$ cat config.mk
export PLATFORM = ihp-sg13g2
export DESIGN_NAME = usb_line_conditioner_flat
export DESIGN_NICKNAME = d
export VERILOG_FILES = /design/src/rtl/usb_comms_pkg.sv /design/src/rtl/usb_line_conditioner_if.sv /design/src/rtl/usb_line_conditioner_sync2.sv /design/src/rtl/usb_line_conditioner.sv /design/src/flat_wrapper.sv
export SDC_FILE = /design/constraint.sdc
export NUM_CORES = 1
export LEC_CHECK = 0
export ABC_AREA = 1
export ABC_CLOCK_PERIOD_IN_PS = 1300
export BUFFER_PORTS_ARGS = -buffer_cell sg13g2_buf_2
export CAP_MARGIN = 20
export CORE_ASPECT_RATIO = 1.4
export CORE_MARGIN = 35
export CORE_UTILIZATION = 40
export CTS_BUF_LIST = sg13g2_buf_2 sg13g2_buf_4 sg13g2_buf_8
export DETAILED_ROUTE_END_ITERATION = 10
export GPL_TIMING_DRIVEN = 0
export HOLD_SLACK_MARGIN = 0.08
export PLACE_DENSITY = 0.76
export SETUP_SLACK_MARGIN = 0.5
export SYNTH_ARGS = -nofsm -noshare
export SYNTH_HDL_FRONTEND = slang
export SYNTH_SLANG_ARGS = --single-unit
$ cat constraint.sdc
create_clock -name clk -period 1.3 [get_ports clk]
set_clock_uncertainty 0.15 [all_clocks]
set_input_delay 0.26 -clock clk [delete_from_list [all_inputs] [get_ports clk]]
set_output_delay 0.26 -clock clk [all_outputs]
set_load 0.01 [all_outputs]
$ cat src/rtl/usb_comms_pkg.sv
// Shared types and register map for the USB status-line conditioner.
// Holds the debounce FSM state encoding and the Avalon-MM word addresses.
package usb_comms_pkg;

  typedef enum logic [1:0] {
    StStableLo = 2'd0,
    StQualHi   = 2'd1,
    StStableHi = 2'd2,
    StQualLo   = 2'd3
  } line_state_e;

  localparam logic [1:0] ADDR_STATUS   = 2'd0;
  localparam logic [1:0] ADDR_GLITCH   = 2'd1;
  localparam logic [1:0] ADDR_DEBOUNCE = 2'd2;

  // Wide enough for the largest legal DEBOUNCE_CYCLES (65535).
  localparam int unsigned QUAL_W = 16;

  function automatic line_state_e stable_state(input logic level);
    return level ? StStableHi : StStableLo;
  endfunction

endpackage

$ cat src/rtl/usb_line_conditioner_if.sv
// Avalon-MM slave bus bundle for the USB line conditioner register block.
interface usb_line_conditioner_if;

  logic [1:0]  address;
  logic        chipselect;
  logic        write_n;
  logic [31:0] writedata;
  logic [31:0] readdata;

  modport master (
    output address,
    output chipselect,
    output write_n,
    output writedata,
    input  readdata
  );

  modport slave (
    input  address,
    input  chipselect,
    input  write_n,
    input  writedata,
    output readdata
  );

endinterface

$ cat src/rtl/usb_line_conditioner_sync2.sv
// Two-flop synchroniser for the raw asynchronous USB status pin.
module usb_sync2 #(
  parameter bit RESET_LEVEL = 1'b1
) (
  input  logic clk,
  input  logic reset,
  input  logic d,
  output logic q
);

  logic meta_q, meta_d;
  logic sync_q, sync_d;

  always_comb begin
    meta_d = d;
    sync_d = meta_q;
  end

  always_ff @(posedge clk or posedge reset) begin
    if (reset) begin
      meta_q <= RESET_LEVEL;
      sync_q <= RESET_LEVEL;
    end else begin
      meta_q <= meta_d;
      sync_q <= sync_d;
    end
  end

  assign q = sync_q;

endmodule

$ cat src/rtl/usb_line_conditioner.sv
// Debounces a USB status pin, emits edge strobes and exposes status over Avalon-MM.
// Define USB_LINE_GLITCH_CNT_EN to build the saturating glitch counter.
module usb_line_conditioner
  import usb_comms_pkg::*;
#(
  parameter int unsigned DEBOUNCE_CYCLES = 1000,
  parameter bit          RESET_LEVEL     = 1'b1,
  parameter int unsigned CNT_W           = 16
) (
  input  logic                   clk,
  input  logic                   reset,
  input  logic                   line_in,
  output logic                   line_out,
  output logic                   rise_pulse,
  output logic                   fall_pulse,
  usb_line_conditioner_if.slave  bus
);

  localparam logic [QUAL_W-1:0] QualLast = QUAL_W'(DEBOUNCE_CYCLES - 1);
  localparam logic [QUAL_W-1:0] QualOne  = QUAL_W'(1);

  logic sync_q;

  usb_sync2 #(
    .RESET_LEVEL (RESET_LEVEL)
  ) u_sync (
    .clk   (clk),
    .reset (reset),
    .d     (line_in),
    .q     (sync_q)
  );

  line_state_e       state_q, state_d;
  logic [QUAL_W-1:0] qual_q, qual_d;
  logic              line_q, line_d;
  logic              rise_q, rise_d;
  logic              fall_q, fall_d;
  logic [31:0]       readdata_q, readdata_d;
  logic              glitch_ev;
  logic              glitch_clr;
  logic [CNT_W-1:0]  glitch_cnt;

  // A mismatch during qualification is checked before completion, so a
  // level that flips on the final count is still a glitch.
  always_comb begin
    state_d   = state_q;
    qual_d    = qual_q;
    line_d    = line_q;
    rise_d    = 1'b0;
    fall_d    = 1'b0;
    glitch_ev = 1'b0;
    unique case (state_q)
      StStableLo: begin
        if (sync_q) begin
          state_d = StQualHi;
          qual_d  = QualOne;
        end
      end
      StStableHi: begin
        if (!sync_q) begin
          state_d = StQualLo;
          qual_d  = QualOne;
        end
      end
      StQualHi: begin
        if (!sync_q) begin
          state_d   = StStableLo;
          qual_d    = '0;
          glitch_ev = 1'b1;
        end else if (qual_q == QualLast) begin
          state_d = StStableHi;
          qual_d  = '0;
          line_d  = 1'b1;
          rise_d  = 1'b1;
        end else begin
          qual_d = qual_q + QualOne;
        end
      end
      StQualLo: begin
        if (sync_q) begin
          state_d   = StStableHi;
          qual_d    = '0;
          glitch_ev = 1'b1;
        end else if (qual_q == QualLast) begin
          state_d = StStableLo;
          qual_d  = '0;
          line_d  = 1'b0;
          fall_d  = 1'b1;
        end else begin
          qual_d = qual_q + QualOne;
        end
      end
      default: begin
        state_d = stable_state(RESET_LEVEL);
        qual_d  = '0;
      end
    endcase
  end

  always_ff @(posedge clk or posedge reset) begin
    if (reset) begin
      state_q <= stable_state(RESET_LEVEL);
      qual_q  <= '0;
      line_q  <= RESET_LEVEL;
      rise_q  <= 1'b0;
      fall_q  <= 1'b0;
    end else begin
      state_q <= state_d;
      qual_q  <= qual_d;
      line_q  <= line_d;
      rise_q  <= rise_d;
      fall_q  <= fall_d;
    end
  end

  assign line_out   = line_q;
  assign rise_pulse = rise_q;
  assign fall_pulse = fall_q;

  assign glitch_clr = bus.chipselect && !bus.write_n && (bus.address == ADDR_GLITCH);

`ifdef USB_LINE_GLITCH_CNT_EN
  logic [CNT_W-1:0] glitch_q, glitch_d;

  // Clear has priority over a coincident glitch; count saturates at all-ones.
  always_comb begin
    glitch_d = glitch_q;
    if (glitch_clr) begin
      glitch_d = '0;
    end else if (glitch_ev && (glitch_q != '1)) begin
      glitch_d = glitch_q + CNT_W'(1);
    end
  end

  always_ff @(posedge clk or posedge reset) begin
    if (reset) begin
      glitch_q <= '0;
    end else begin
      glitch_q <= glitch_d;
    end
  end

  assign glitch_cnt = glitch_q;
`else
  logic unused_glitch;
  assign unused_glitch = glitch_ev ^ glitch_clr;
  assign glitch_cnt    = '0;
`endif

  // Write data carries no meaning; the write itself is the command.
  logic unused_wdata;
  assign unused_wdata = ^bus.writedata;

  always_comb begin
    readdata_d = '0;
    case (bus.address)
      ADDR_STATUS:   readdata_d = {30'b0, sync_q, line_q};
      ADDR_GLITCH:   readdata_d = 32'(glitch_cnt);
      ADDR_DEBOUNCE: readdata_d = 32'(DEBOUNCE_CYCLES);
      default:       readdata_d = '0;
    endcase
  end

  always_ff @(posedge clk or posedge reset) begin
    if (reset) begin
      readdata_q <= '0;
    end else begin
      readdata_q <= readdata_d;
    end
  end

  assign bus.readdata = readdata_q;

endmodule

$ cat src/flat_wrapper.sv
// flat-port wrapper written by rule: the top's interface ports become plain ports
module usb_line_conditioner_flat import usb_comms_pkg::*;
#(
  parameter int unsigned DEBOUNCE_CYCLES = 1000,
  parameter bit          RESET_LEVEL     = 1'b1,
  parameter int unsigned CNT_W           = 16
)
  (clk, reset, line_in, line_out, rise_pulse, fall_pulse, bus_address, bus_chipselect, bus_write_n, bus_writedata, bus_readdata);
  usb_line_conditioner_if bus_i ();
  input  logic clk;
  input  logic reset;
  input  logic line_in;
  output logic line_out;
  output logic rise_pulse;
  output logic fall_pulse;
  input wire logic [$bits(bus_i.address)-1:0] bus_address;
  input wire logic [$bits(bus_i.chipselect)-1:0] bus_chipselect;
  input wire logic [$bits(bus_i.write_n)-1:0] bus_write_n;
  input wire logic [$bits(bus_i.writedata)-1:0] bus_writedata;
  output wire logic [$bits(bus_i.readdata)-1:0] bus_readdata;
  assign bus_i.address = bus_address;
  assign bus_i.chipselect = bus_chipselect;
  assign bus_i.write_n = bus_write_n;
  assign bus_i.writedata = bus_writedata;
  assign bus_readdata = bus_i.readdata;
  usb_line_conditioner #(.DEBOUNCE_CYCLES(DEBOUNCE_CYCLES), .RESET_LEVEL(RESET_LEVEL), .CNT_W(CNT_W)) u_core (.clk(clk), .reset(reset), .line_in(line_in), .line_out(line_out), .rise_pulse(rise_pulse), .fall_pulse(fall_pulse), .bus(bus_i));
endmodule
# Word level (Yosys, flattened, before mapping)
# Cells that the tools add are included.
classes:
  add_sub_neg: 1
  eq_ne: 13
  mux: 24
  reduce_logical: 6
ops:
  columns: ["operator", "n"]
  rows:
  - ["$mux W16", 5]
  - ["$pmux W16 S4", 1]
  - ["$pmux W10 S2", 1]
  - ["$add A16 B1 Y16 const B", 1]
  - ["$eq A16 B10 Y1 const B", 1]
  - ["$mux W2", 6]
  - ["$mux W1", 9]
  - ["$ne A2 B2 Y1 const B", 4]
  - ["$pmux W2 S4", 1]
  - ["$eq A2 B2 Y1 const B", 3]
  - ["$ne A3 B2 Y1 const B", 2]
  - ["$reduce_and A5 Y1", 1]
  - ["$logic_not A2 Y1", 2]
  - ["$ne A2 B1 Y1 const B", 2]
  - ["$reduce_and A4 Y1", 1]
  - ["$eq A2 B1 Y1 const B", 1]
  - ["$pmux W1 S2", 1]
  - ["$reduce_and A2 Y1", 1]
  - ["$reduce_bool A2 Y1", 1]
totals:
  regBits: 33
  in_bits: 39
  out_inout_bits: 35
  wordCells: 52

# Longest topological paths before layout
# Gate-level depths: netlist of the first run.
logic_depth:
  ltp_word: 4
  ltp_mapped: 9
  mapped_depth_nobuf: 9

# Modules after synthesis
# From an unflattened synthesis of the first run, not the netlist that was laid out.
hier_totals:
  hier_cells: 181
  hier_area_um2: 2522.0
modules_own_cells:
  columns: ["module", "n_inst", "cells_each", "area_each_um2", "seq_area_each_um2"]
  rows:
  - ["usb_line_conditioner", 1, 176, 2402.3, 1175.7]
  - ["usb_sync2", 1, 5, 119.8, 98.0]

# Least setup slack after synthesis of the first run
# OpenSTA, ideal clock, no wires.
synth_timing:
  kind: "flip-flop to flip-flop"
  startpoint: "reg u_core.qual_q[0]"
  endpoint: "reg u_core.qual_q[13]"
  setup_ns: 0.118
  arrival_ns: 0.938
  required_time_ns: 1.032
  path_slack_ns: 0.094
  stages_incl_launch_ff: 9
  path_buffers: 0
  period_less_slack_ns: 1.206
  cell_sequence: "dfrbpq_1 nand2_2 nor2b_2 nand3_1 nor3_2 nand3_1 nor2_1 nand2_1 nor2b_1"
synth_via:
  elab_chain_len: 4
  elab_cells_between_ends: 6
  cone_classes: "add/sub: 1; eq/ne: 1; mux: 4"
synth_rtl:
  columns: ["item", "line_no", "source"]
  rows:
  - ["start, declared", "usb_line_conditioner.sv:34", "logic [QUAL_W-1:0] qual_q, qual_d;"]
  - ["start signal, assigned", "usb_line_conditioner.sv:109", "qual_q <= qual_d;"]
  - ["$add A16 B1 Y16 / $eq A16 B10 Y1 (equally long branches)", null, null]
  - ["$mux W16 (*)", "usb_line_conditioner.sv:70, usb_line_conditioner.sv:84", null]
  - ["$mux W16 (on tied branches)", "usb_line_conditioner.sv:80, usb_line_conditioner.sv:66", null]
  - ["$pmux W16 S4 (*)", "usb_line_conditioner.sv:52", "unique case (state_q)"]
# Mark *: on every way between the ends. The rest lies on a longest branch, timed or not.
# A chain may end at the register's enable or synchronous reset.

# Final worst setup path of the first run
layout_timing:
  startpoint: "reg u_core.qual_q[12]"
  endpoint: "reg u_core.line_q, in the netlist u_core.line_out"
layout_via:
  elab_chain_len: 3
  elab_cells_between_ends: 4
  cone_classes: "eq/ne: 3; reduce/logical: 1"
layout_rtl:
  columns: ["item", "line_no", "source"]
  rows:
  - ["$eq A16 B10 Y1 (*)", "usb_line_conditioner.sv:70, usb_line_conditioner.sv:84", null]
  - ["$ne A2 B1 Y1 (no source line)", null, null]
  - ["$reduce_and A5 Y1 (no source line) (*)", null, null]
  - ["end signal, assigned", "usb_line_conditioner.sv:110", "line_q <= line_d;"]
  - ["end, declared", "usb_line_conditioner.sv:35", "logic line_q, line_d;"]
# Marked as above.

==> results.json, run 1 <==
{
  "status": "finished, violations left",
  "violations": "setup timing",
  "drv_slew": 0,
  "p_switching_uw": 259.3,
  "yosysWarningCount": 1,
  "maxSlewHeadroom": 0.9316,
  "path_class": "reg -> reg",
  "tap_cells": 0,
  "clock-sinks": 26,
  "synth.distinct_cells": 21,
  "grt_first_pass_wirelength_um": 7646,
  "whs_ns": 0.04341,
  "port_buffers": 15,
  "cts_buffer_depth": 2,
  "place_inst": 208,
  "yosys-top-cells-area": "dfrbpq_1 54%, buf_1 8.9%, nor2_1 5.5%",
  "floorplan.initialDensity": 0.4219,
  "yosys.cell_count.top_type": "buf_1",
  "firstDrtPassIters": 4,
  "p_int_mw": 1.321,
  "pwr-share-comb": 0.090,
  "rsz0062_at_grt": "true",
  "cp.required_ns": 1.22,
  "pin_count": 74,
  "period_needed_ns": 1.326,
  "cap_violations": 0,
  "cts_hold_buf": 1,
  "synth.top_cell.area_share": 0.5359,
  "synth_cells": 166,
  "route.vias.total": 1208,
  "synth_area_leader_cell": "dfrbpq_1",
  "antennaDiodeCount": 0,
  "p_leak_nw": 163.4,
  "synthFlopType": "dfrbpq_1",
  "power_frac_seq": 0.697,
  "min_path_type": "in -> reg",
  "fin_util": 0.5823,
  "cp-start-kind": "flip-flop",
  "hpwlAfterDp_um": 3783,
  "cts_htree_levels": 2,
  "synth.yosys.seq_area_share": 0.5359,
  "grt_max_degree": 9,
  "ir_drop_v": 0.004583,
  "ant_nets": 0,
  "setup_ws_ns": -0.02628,
  "wirelength_um": 5570,
  "synth_common_cells": "29 x buf_1, 26 x dfrbpq_1, 23 x inv_1, 18 x nor2_1, 14 x nor3_1",
  "fmax_mhz": 754.0,
  "worstPathArrival_ns": 1.25,
  "cts_tree": "done",
  "hold_viol": 0,
  "drive_gt1_frac": 0.2651,
  "die-height_um": 161.2,
  "dieArea_sq_um": 21790,
  "core_area_sq_um": 5634,
  "die_w_um": 135.2,
  "switching_share": 0.1641,
  "fin_cells": 249,
  "rows": 23,
  "overflow": 0,
  "syn_avg_cell_area_sq_um": 14.32,
  "power.total_mw": 1.580,
  "drtIter0Drc": 79,
  "area_delta_synth_final_pct": 38.02,
  "cts-root-buf": "buf_4",
  "power.share.clock": 0.213,
  "path_clk_slew_ns": 0.05,
  "worst_slew_pin_slew_ns": 0.1714,
  "post_drt_wl_per_cell_um": 22.37,
  "clk_latency_ns": 0.19,
  "cts_buffers": 5,
  "crit_fanout": 4,
  "powerDensity_nw_per_um2": 481.8,
  "viasPerCell": 4.851,
  "nNetsFinal": 287,
  "synth_area_sq_um": 2377,
  "drcViolationCount": 0,
  "setup_violations": 1,
  "post-route-period-util": 1.020,
  "worst_setup_path_end_kind": "flip-flop",
  "grt_pass1_vias": 1138,
  "fin_setup_tns_ns": -0.02628,
  "drv_fanout": 0,
  "antenna_found_initial": 0,
  "gp_congestion": 0.5300,
  "grt.total_usage": 0.03283,
  "fill_cells": 316,
  "synth-seq-cells": 26
}
critical path: stages (launching register included):
cell and delay [ns]:
dfrbpq_1 0.19, inv_1 0.08, nand3_1 0.15, nor3_2 0.11, nand3_1 0.16, buf_1 0.11
buf_1 0.07, o21ai_1 0.11, o21ai_1 0.08
final timing paths:
path                                                startpoint                          endpoint  slack [ns]  cells past startpoint
min in group asynchronous                                reset      u_core.qual_q[9]$_DFFE_PP0P_        0.24                      3
max in group asynchronous                                reset     u_core.qual_q[11]$_DFFE_PP0P_        0.59                      4
worst max register to register   u_core.qual_q[12]$_DFFE_PP0P_       u_core.line_out$_DFFE_PP1P_       -0.03                      8
worst max-delay path             u_core.qual_q[12]$_DFFE_PP0P_       u_core.line_out$_DFFE_PP1P_       -0.03                      8
worst min-delay path                            bus_address[0]  u_core.bus.readdata[0]$_DFF_PP0_        0.04                      2
worst min register to register  u_core.u_sync.meta_q$_DFF_PP1_         u_core.u_sync.q$_DFF_PP1_        0.05                      0
placed cells by master, fill, tap and decap left out:
cell	count
buf_1	52
tielo	24
inv_1	22
buf_2	21
dfrbpq_1	21
nor2_1	13
nand2_1	11
nand3_1	11
nor3_2	8
o21ai_1	7
nor2_2	7
nor3_1	7
buf_4	7
a21oi_1	6
buf_8	6
dfrbpq_2	5
nand2_2	4
inv_2	3
nor4_1	2
inv_4	2
nor2b_1	2
a21oi_2	2
xnor2_1	1
nor2b_2	1
nand2b_1	1
nand4_1	1
a22oi_1	1
dlygate4sd3_1	1
layer usage:
metal / global-route usage / up-vias / wire, um
Metal5: 0 / - / 0
Metal4: 0 / 0 / 214
Metal3: 0.04828 / 38 / 2171
Metal2: 0.08672 / 508 / 3184
Metal1: - / 662 / -
repair_timing:
item,4_1_cts,5_1_grt
endpoints found under the setup margin,56,35
endpoints found under the hold margin,5,4
setup buffers,24,8
pin swaps,17,15
gates resized for setup,17,16
per-stage QoR:
| stage | setup WS (ns) | instance area [sq um] |
|---|---|---|
| final | -0.02628 | 3280 |
| after global routing | -0.1022 | 3280 |
| after CTS | 0.06198 | 3117 |
| after detailed placement | -0.07552 | 2765 |
| after global placement | -0.06124 | 2736 |
| after floorplan | 0.1109 | 2600 |
sequential cells by signal (all words and copies together), names as in the netlist:
register	cells
u_core.bus.readdata	3
u_core.fall_pulse	1
u_core.line_out	1
u_core.qual_q	16
u_core.rise_pulse	1
u_core.state_q	2
u_core.u_sync.meta_q	1
u_core.u_sync.q	1
final cells by class:
type	count	area (sq um)	share of cell area
multi-input cells	85	832.8	0.2539
inverters	25	152.4	0.04646
clock buffers	6	81.65	0.02489
clock inverters	2	10.89	0.003319
repair buffers	52	535.2	0.1632
flip-flops and latches	26	1283	0.3910
plain buffers	29	210.5	0.06416
tie cells	24	174.2	0.05310
kinds of logic after synthesis:
family                    share of synthesized area
and+or+nand+nor                              0.2458
buffers and inverters                        0.1473
DFF                                          0.5359
AOI/OAI and AO/OA                           0.06182
xor gates and xnor gates                   0.006107
other                                      0.003053
power by group through the flow:
stage	Clock, mW	Sequential [mW]	Combinational [mW]
floorplan	0	1.12	0.0690
global placement	0	1.12	0.0936
detailed placement	0	1.12	0.0980
CTS	0.352	1.10	0.120
global route	0.381	1.10	0.159
finish	0.337	1.10	0.142
Note: power is estimated with default switching activity, not from simulation.
==> run 2: changes to the inputs <==
--- a/config.mk
+++ b/config.mk
@@ -6,7 +6,7 @@
 export NUM_CORES = 1
 export LEC_CHECK = 0
 export ABC_AREA = 1
-export ABC_CLOCK_PERIOD_IN_PS = 1300
+export ABC_CLOCK_PERIOD_IN_PS = 1200
 export BUFFER_PORTS_ARGS = -buffer_cell sg13g2_buf_2
 export CAP_MARGIN = 20
 export CORE_ASPECT_RATIO = 1.4
@@ -16,7 +16,7 @@
 export DETAILED_ROUTE_END_ITERATION = 10
 export GPL_TIMING_DRIVEN = 0
 export HOLD_SLACK_MARGIN = 0.08
-export PLACE_DENSITY = 0.76
+export PLACE_DENSITY = 0.74
 export SETUP_SLACK_MARGIN = 0.5
 export SYNTH_ARGS = -nofsm -noshare
 export SYNTH_HDL_FRONTEND = slang
==> constraint.sdc (replaced) <==
create_clock -name clk -period 1.2 [get_ports clk]
set_clock_uncertainty 0.15 [all_clocks]
set_input_delay 0.24 -clock clk [delete_from_list [all_inputs] [get_ports clk]]
set_output_delay 0.24 -clock clk [all_outputs]
set_load 0.01 [all_outputs]
==> results.json, run 2 (synthesized netlist as in run 1, its figures left out) <==
{
  "period_needed_ns": 1.307,
  "fin_cells": 257,
  "antennaDiodeCount": 0,
  "fmax_mhz": 764.9,
  "critPathTopFamily": "simple AND/OR/NAND/NOR gates",
  "min_path_type": "in -> reg",
  "p_leak_nw": 158.8,
  "cp-start-kind": "flip-flop",
  "drv_slew": 0,
  "status": "finished, violations left",
  "die-height_um": 161.2,
  "largest_reg_flops": 16,
  "path_clk_slew_ns": 0.05,
  "wl_metal4_um": 329,
  "powerDensity_nw_per_um2": 495.2,
  "gp_congestion": 0.5214,
  "fin_setup_tns_ns": -1.233,
  "fill_cells": 281,
  "grt_pass1_vias": 1182,
  "path_class": "reg -> reg",
  "post_drt_wl_per_cell_um": 22.97,
  "maxSlewHeadroom": 0.9263,
  "multiInputGateArea_sq_um": 898.1,
  "cp_slowest_cell": "dfrbpq_1",
  "viasPerCell": 5.109,
  "core_area_sq_um": 5634,
  "regMostFlops": "u_core.qual_q",
  "hold_viol": 1,
  "cts_tree": "done",
  "place_inst": 208,
  "dieArea_sq_um": 21790,
  "grt.total_usage": 0.03536,
  "wl_metal3_um": 2148,
  "clk_latency_ns": 0.20,
  "drive_gt1_frac": 0.3424,
  "cts_htree_levels": 2,
  "route.vias.total": 1313,
  "drtIter0Drc": 57,
  "layout_commonest_cell": "buf_1",
  "drv_fanout": 0,
  "post-route-period-util": 1.089,
  "cts_buffer_depth": 2,
  "fin_area_sq_um": 3489,
  "setup_violations": 16,
  "antenna_found_initial": 0,
  "rows": 23,
  "clock-sinks": 26,
  "floorplan.initialDensity": 0.4219,
  "firstDrtPassIters": 4,
  "worst_setup_path_end_kind": "flip-flop",
  "worst_slew_pin_slew_ns": 0.1847,
  "cts-root-buf": "buf_4",
  "cap_violations": 0,
  "cpPeakStageDelay_ns": 0.20,
  "ir_drop_v": 0.004095,
  "port_buffers": 15,
  "cpMostUsedCell": "buf_1",
  "wl_metal2_um": 3425,
  "nNetsFinal": 295,
  "cp_num_buf_inv": 3,
  "whs_ns": -0.008678,
  "worstPathCellList": "nor2b_2 -> nand3_1 -> nor3_2 -> buf_1 -> buf_1 -> buf_2 -> a21oi_2 -> nor2_2",
  "setup_ws_ns": -0.1073,
  "tap_cells": 0,
  "hpwlAfterDp_um": 3886,
  "cts_buffers": 5,
  "crit_fanout": 5,
  "seq_area_sq_um": 1286,
  "wirelength_um": 5903,
  "die_w_um": 135.2,
  "drcViolationCount": 0,
  "grt_max_degree": 9,
  "overflow": 0,
  "area_delta_synth_final_pct": 46.79,
  "grt_first_pass_wirelength_um": 8121,
  "violations": "hold timing, setup timing",
  "r2r_slack_ns": -0.11,
  "cp.required_ns": 1.12,
  "pin_count": 74,
  "placed_area_sq_um": 2769,
  "ant_nets": 0,
  "final_cell_mix": "55 x buf_1, 24 x tielo, 23 x buf_2",
  "worstPathArrival_ns": 1.23,
  "rsz0062_at_grt": "true"
}
[run 2: stage by stage]
stage | power (mW) | hold slack [ns] | worst slack [ns] | utilization
after floorplan | 1.287 | 0.03357 | 0.01085 | -
after global placement | 1.313 | 0.03400 | -0.1578 | 0.4863
after detailed placement | 1.318 | 0.03599 | -0.1759 | 0.4915
after CTS | 1.705 | -0.01346 | -0.05655 | 0.5784
after global routing | 1.785 | -0.02834 | -0.1666 | 0.6193
final | 1.728 | -0.008678 | -0.1073 | 0.6193
[run 2: routing by layer]
layer   share of wire  track usage  up-vias
Metal1              -            -      680
Metal3           0.36      0.04712       59
Metal2           0.58      0.09943      574
Metal4          0.056            0        0
Metal5              0            0        -
[run 2: worst register-to-register path: stages, from the launching register on]
cell and delay, ns:
dfrbpq_1 0.20, nor2b_2 0.13, nand3_1 0.14, nor3_2 0.18, buf_1 0.12, buf_1 0.07, buf_2 0.07, a21oi_2 0.05
nor2_2 0.06
[run 2: path summary, 6_finish.rpt]
path / to / cells past startpoint / startpoint
min in group asynchronous: u_core.qual_q[8]$_DFFE_PP0P_ / 3 / reset
min: u_core.u_sync.meta_q$_DFF_PP1_ / 2 / line_in
max in group asynchronous: u_core.qual_q[11]$_DFFE_PP0P_ / 5 / reset
max: u_core.qual_q[11]$_DFFE_PP0P_ / 8 / u_core.qual_q[2]$_DFFE_PP0P_
max reg2reg: u_core.qual_q[11]$_DFFE_PP0P_ / 8 / u_core.qual_q[2]$_DFFE_PP0P_
min reg2reg: u_core.u_sync.q$_DFF_PP1_ / 0 / u_core.u_sync.meta_q$_DFF_PP1_
[run 2: power by group]
| group | switching (mW) | internal [mW] |
|---|---|---|
| Combinational | 0.0873 | 0.0742 |
| Clock | 0.194 | 0.175 |
| Sequential | 0.00820 | 1.19 |
[run 2: area by class of cell]
class | count | area share
buffer | 29 | 0.06500
timing repair buffer | 60 | 0.1862
sequential | 26 | 0.3687
clock buffer | 6 | 0.02340
inverter | 25 | 0.04628
clock inverter | 2 | 0.003120
tie | 24 | 0.04992
multi-input combinational | 85 | 0.2574
[run 2: what timing repair did]
item | CTS | global route
resized for setup | 29 | 27
endpoints found under the setup margin | 55 | 33
pin swaps | 21 | 9
endpoints found under the hold margin | 5 | 5
setup buffers | 30 | 11
==> run 3: changes to the inputs <==
--- a/config.mk
+++ b/config.mk
@@ -8,7 +8,7 @@
 export ABC_AREA = 1
 export ABC_CLOCK_PERIOD_IN_PS = 1200
 export BUFFER_PORTS_ARGS = -buffer_cell sg13g2_buf_2
-export CAP_MARGIN = 20
+export CAP_MARGIN = 40
 export CORE_ASPECT_RATIO = 1.4
 export CORE_MARGIN = 35
 export CORE_UTILIZATION = 40
@@ -18,6 +18,7 @@
 export HOLD_SLACK_MARGIN = 0.08
 export PLACE_DENSITY = 0.74
 export SETUP_SLACK_MARGIN = 0.5
+export SKIP_CTS_REPAIR_TIMING = 1
 export SYNTH_ARGS = -nofsm -noshare
 export SYNTH_HDL_FRONTEND = slang
 export SYNTH_SLANG_ARGS = --single-unit
==> results.json, run 3 (synthesized netlist as in run 1, its figures left out) <==
{
  "period_needed_ns": 1.389,
  "tap_cells": 0,
  "whs_ns": -0.003701,
  "p_leak_nw": 164.2,
  "cts_tree": "done",
  "violations": "hold timing, setup timing",
  "drive_gt1_frac": 0.2716,
  "post-route-period-util": 1.158,
  "drtIter0Drc": 48,
  "port_buffers": 15,
  "fin_cells": 243,
  "clock-sinks": 26,
  "crit_fanout": 5,
  "powerDensity_nw_per_um2": 523.8,
  "area_delta_synth_final_pct": 36.72,
  "core_area_sq_um": 5634,
  "fin_area_sq_um": 3250,
  "regMostFlops": "u_core.qual_q",
  "whs_path_depth": 2,
  "path_class": "reg -> reg",
  "die_w_um": 135.2,
  "hpwlAfterDp_um": 3886,
  "cap_violations": 0,
  "cts-root-buf": "buf_4",
  "r2r_cells": 8,
  "grt.total_usage": 0.03044,
  "worstPathArrival_ns": 1.32,
  "setup_ws_ns": -0.1893,
  "floorplan.initialDensity": 0.4219,
  "grt_pass1_vias": 1014,
  "gp_congestion": 0.5214,
  "grt_first_pass_wirelength_um": 6948,
  "route.vias.total": 1180,
  "dieArea_sq_um": 21790,
  "antennaDiodeCount": 0,
  "rsz0062_at_grt": "true",
  "ant_nets": 0,
  "cts_buffer_depth": 2,
  "ir_drop_v": 0.003516,
  "firstDrtPassIters": 4,
  "placed_area_sq_um": 2769,
  "fill_cells": 322,
  "clk_latency_ns": 0.19,
  "overflow": 0,
  "wirelength_um": 5173,
  "min_path_type": "in -> reg",
  "fmax_mhz": 719.8,
  "maxSlewHeadroom": 0.9132,
  "rows": 23,
  "status": "finished, violations left",
  "nNetsFinal": 281,
  "worst_setup_path_end_kind": "flip-flop",
  "setup_violations": 15,
  "post_drt_wl_per_cell_um": 21.29,
  "viasPerCell": 4.856,
  "die-height_um": 161.2,
  "cts_htree_levels": 2,
  "drcViolationCount": 0,
  "antenna_found_initial": 0,
  "drv_fanout": 0,
  "cp.required_ns": 1.14,
  "place_inst": 208,
  "pin_count": 74,
  "cts_buffers": 5,
  "grt_max_degree": 9,
  "largest_reg_flops": 16,
  "path_clk_slew_ns": 0.05,
  "worst_slew_pin_slew_ns": 0.2176,
  "layout_commonest_cell": "buf_1",
  "final_cell_mix": "52 x buf_1, 24 x tielo, 20 x inv_1, 20 x dfrbpq_1, 17 x buf_2",
  "hold_viol": 1,
  "drv_slew": 0,
  "cp-start-kind": "flip-flop"
}
-- run 3: cell count changes in the layout (fill, tap and decap cells not counted), sizes merged --
cell | previous run | this run
buf | 95 | 81
-- run 3: routing by layer --
| metal | track usage | routed length (um) | vias up |
|---|---|---|---|
| Metal1 | - | - | 651 |
| Metal2 | 0.08118 | 2958 | 496 |
| Metal3 | 0.04415 | 2066 | 33 |
| Metal4 | 0 | 148 | 0 |
| Metal5 | 0 | 0 | - |
-- run 3: power breakdown --
| group | switching (mW) | internal (mW) |
|---|---|---|
| clock network | 0.183 | 0.175 |
| registers | 0.00771 | 1.19 |
| logic | 0.0829 | 0.0649 |
| total | 0.273 | 1.43 |
-- run 3: layout make-up --
| type | instances | area [sq um] | share of cell area |
|---|---|---|---|
| buffer | 29 | 212.3 | 0.06533 |
| clock buffer | 6 | 81.65 | 0.02513 |
| clock inverter | 2 | 10.89 | 0.003350 |
| inverter | 25 | 156.0 | 0.04802 |
| multi-input combinational | 85 | 851.0 | 0.2619 |
| sequential | 26 | 1285 | 0.3953 |
| tie | 24 | 174.2 | 0.05360 |
| timing repair buffer | 46 | 479.0 | 0.1474 |
-- run 3: path summary, 6_finish.rpt --
check / slack [ns] / from / endpoint
setup / recovery: -0.19 / u_core.qual_q[1]$_DFFE_PP0P_ / u_core.qual_q[15]$_DFFE_PP0P_
hold / removal: -0.004 / line_in / u_core.u_sync.meta_q$_DFF_PP1_
setup reg to reg: -0.19 / u_core.qual_q[1]$_DFFE_PP0P_ / u_core.qual_q[15]$_DFFE_PP0P_
hold reg to reg: 0.05 / u_core.u_sync.meta_q$_DFF_PP1_ / u_core.u_sync.q$_DFF_PP1_
max in group asynchronous: 0.50 / reset / u_core.qual_q[12]$_DFFE_PP0P_
min in group asynchronous: 0.21 / reset / u_core.qual_q[8]$_DFFE_PP0P_
-- run 3: stage by stage --
stage	worst slack, ns	power [mW]	hold slack, ns	TNS, ns	util
6_report	-0.1893	1.702	-0.003701	-1.501	0.5768
5_1_grt	-0.2744	1.767	-0.02712	-3.073	0.5768
4_1_cts	-0.1755	1.672	-0.01346	-1.634	0.5079
3_5_place_dp	-0.1759	1.318	0.03599	-2.453	0.4915
3_3_place_gp	-0.1578	1.313	0.03400	-1.237	0.4863
2_1_floorplan	0.01085	1.287	0.03357	0	-
-- run 3: critical path, cell delays in order (launching register included) --
cell and delay (ns):
dfrbpq_2 0.20, nand2_2 0.07, nor2b_2 0.08, nand3_1 0.19
nor3_2 0.22, nand3_1 0.17, buf_1 0.11, a21oi_2 0.06
nor2_1 0.04
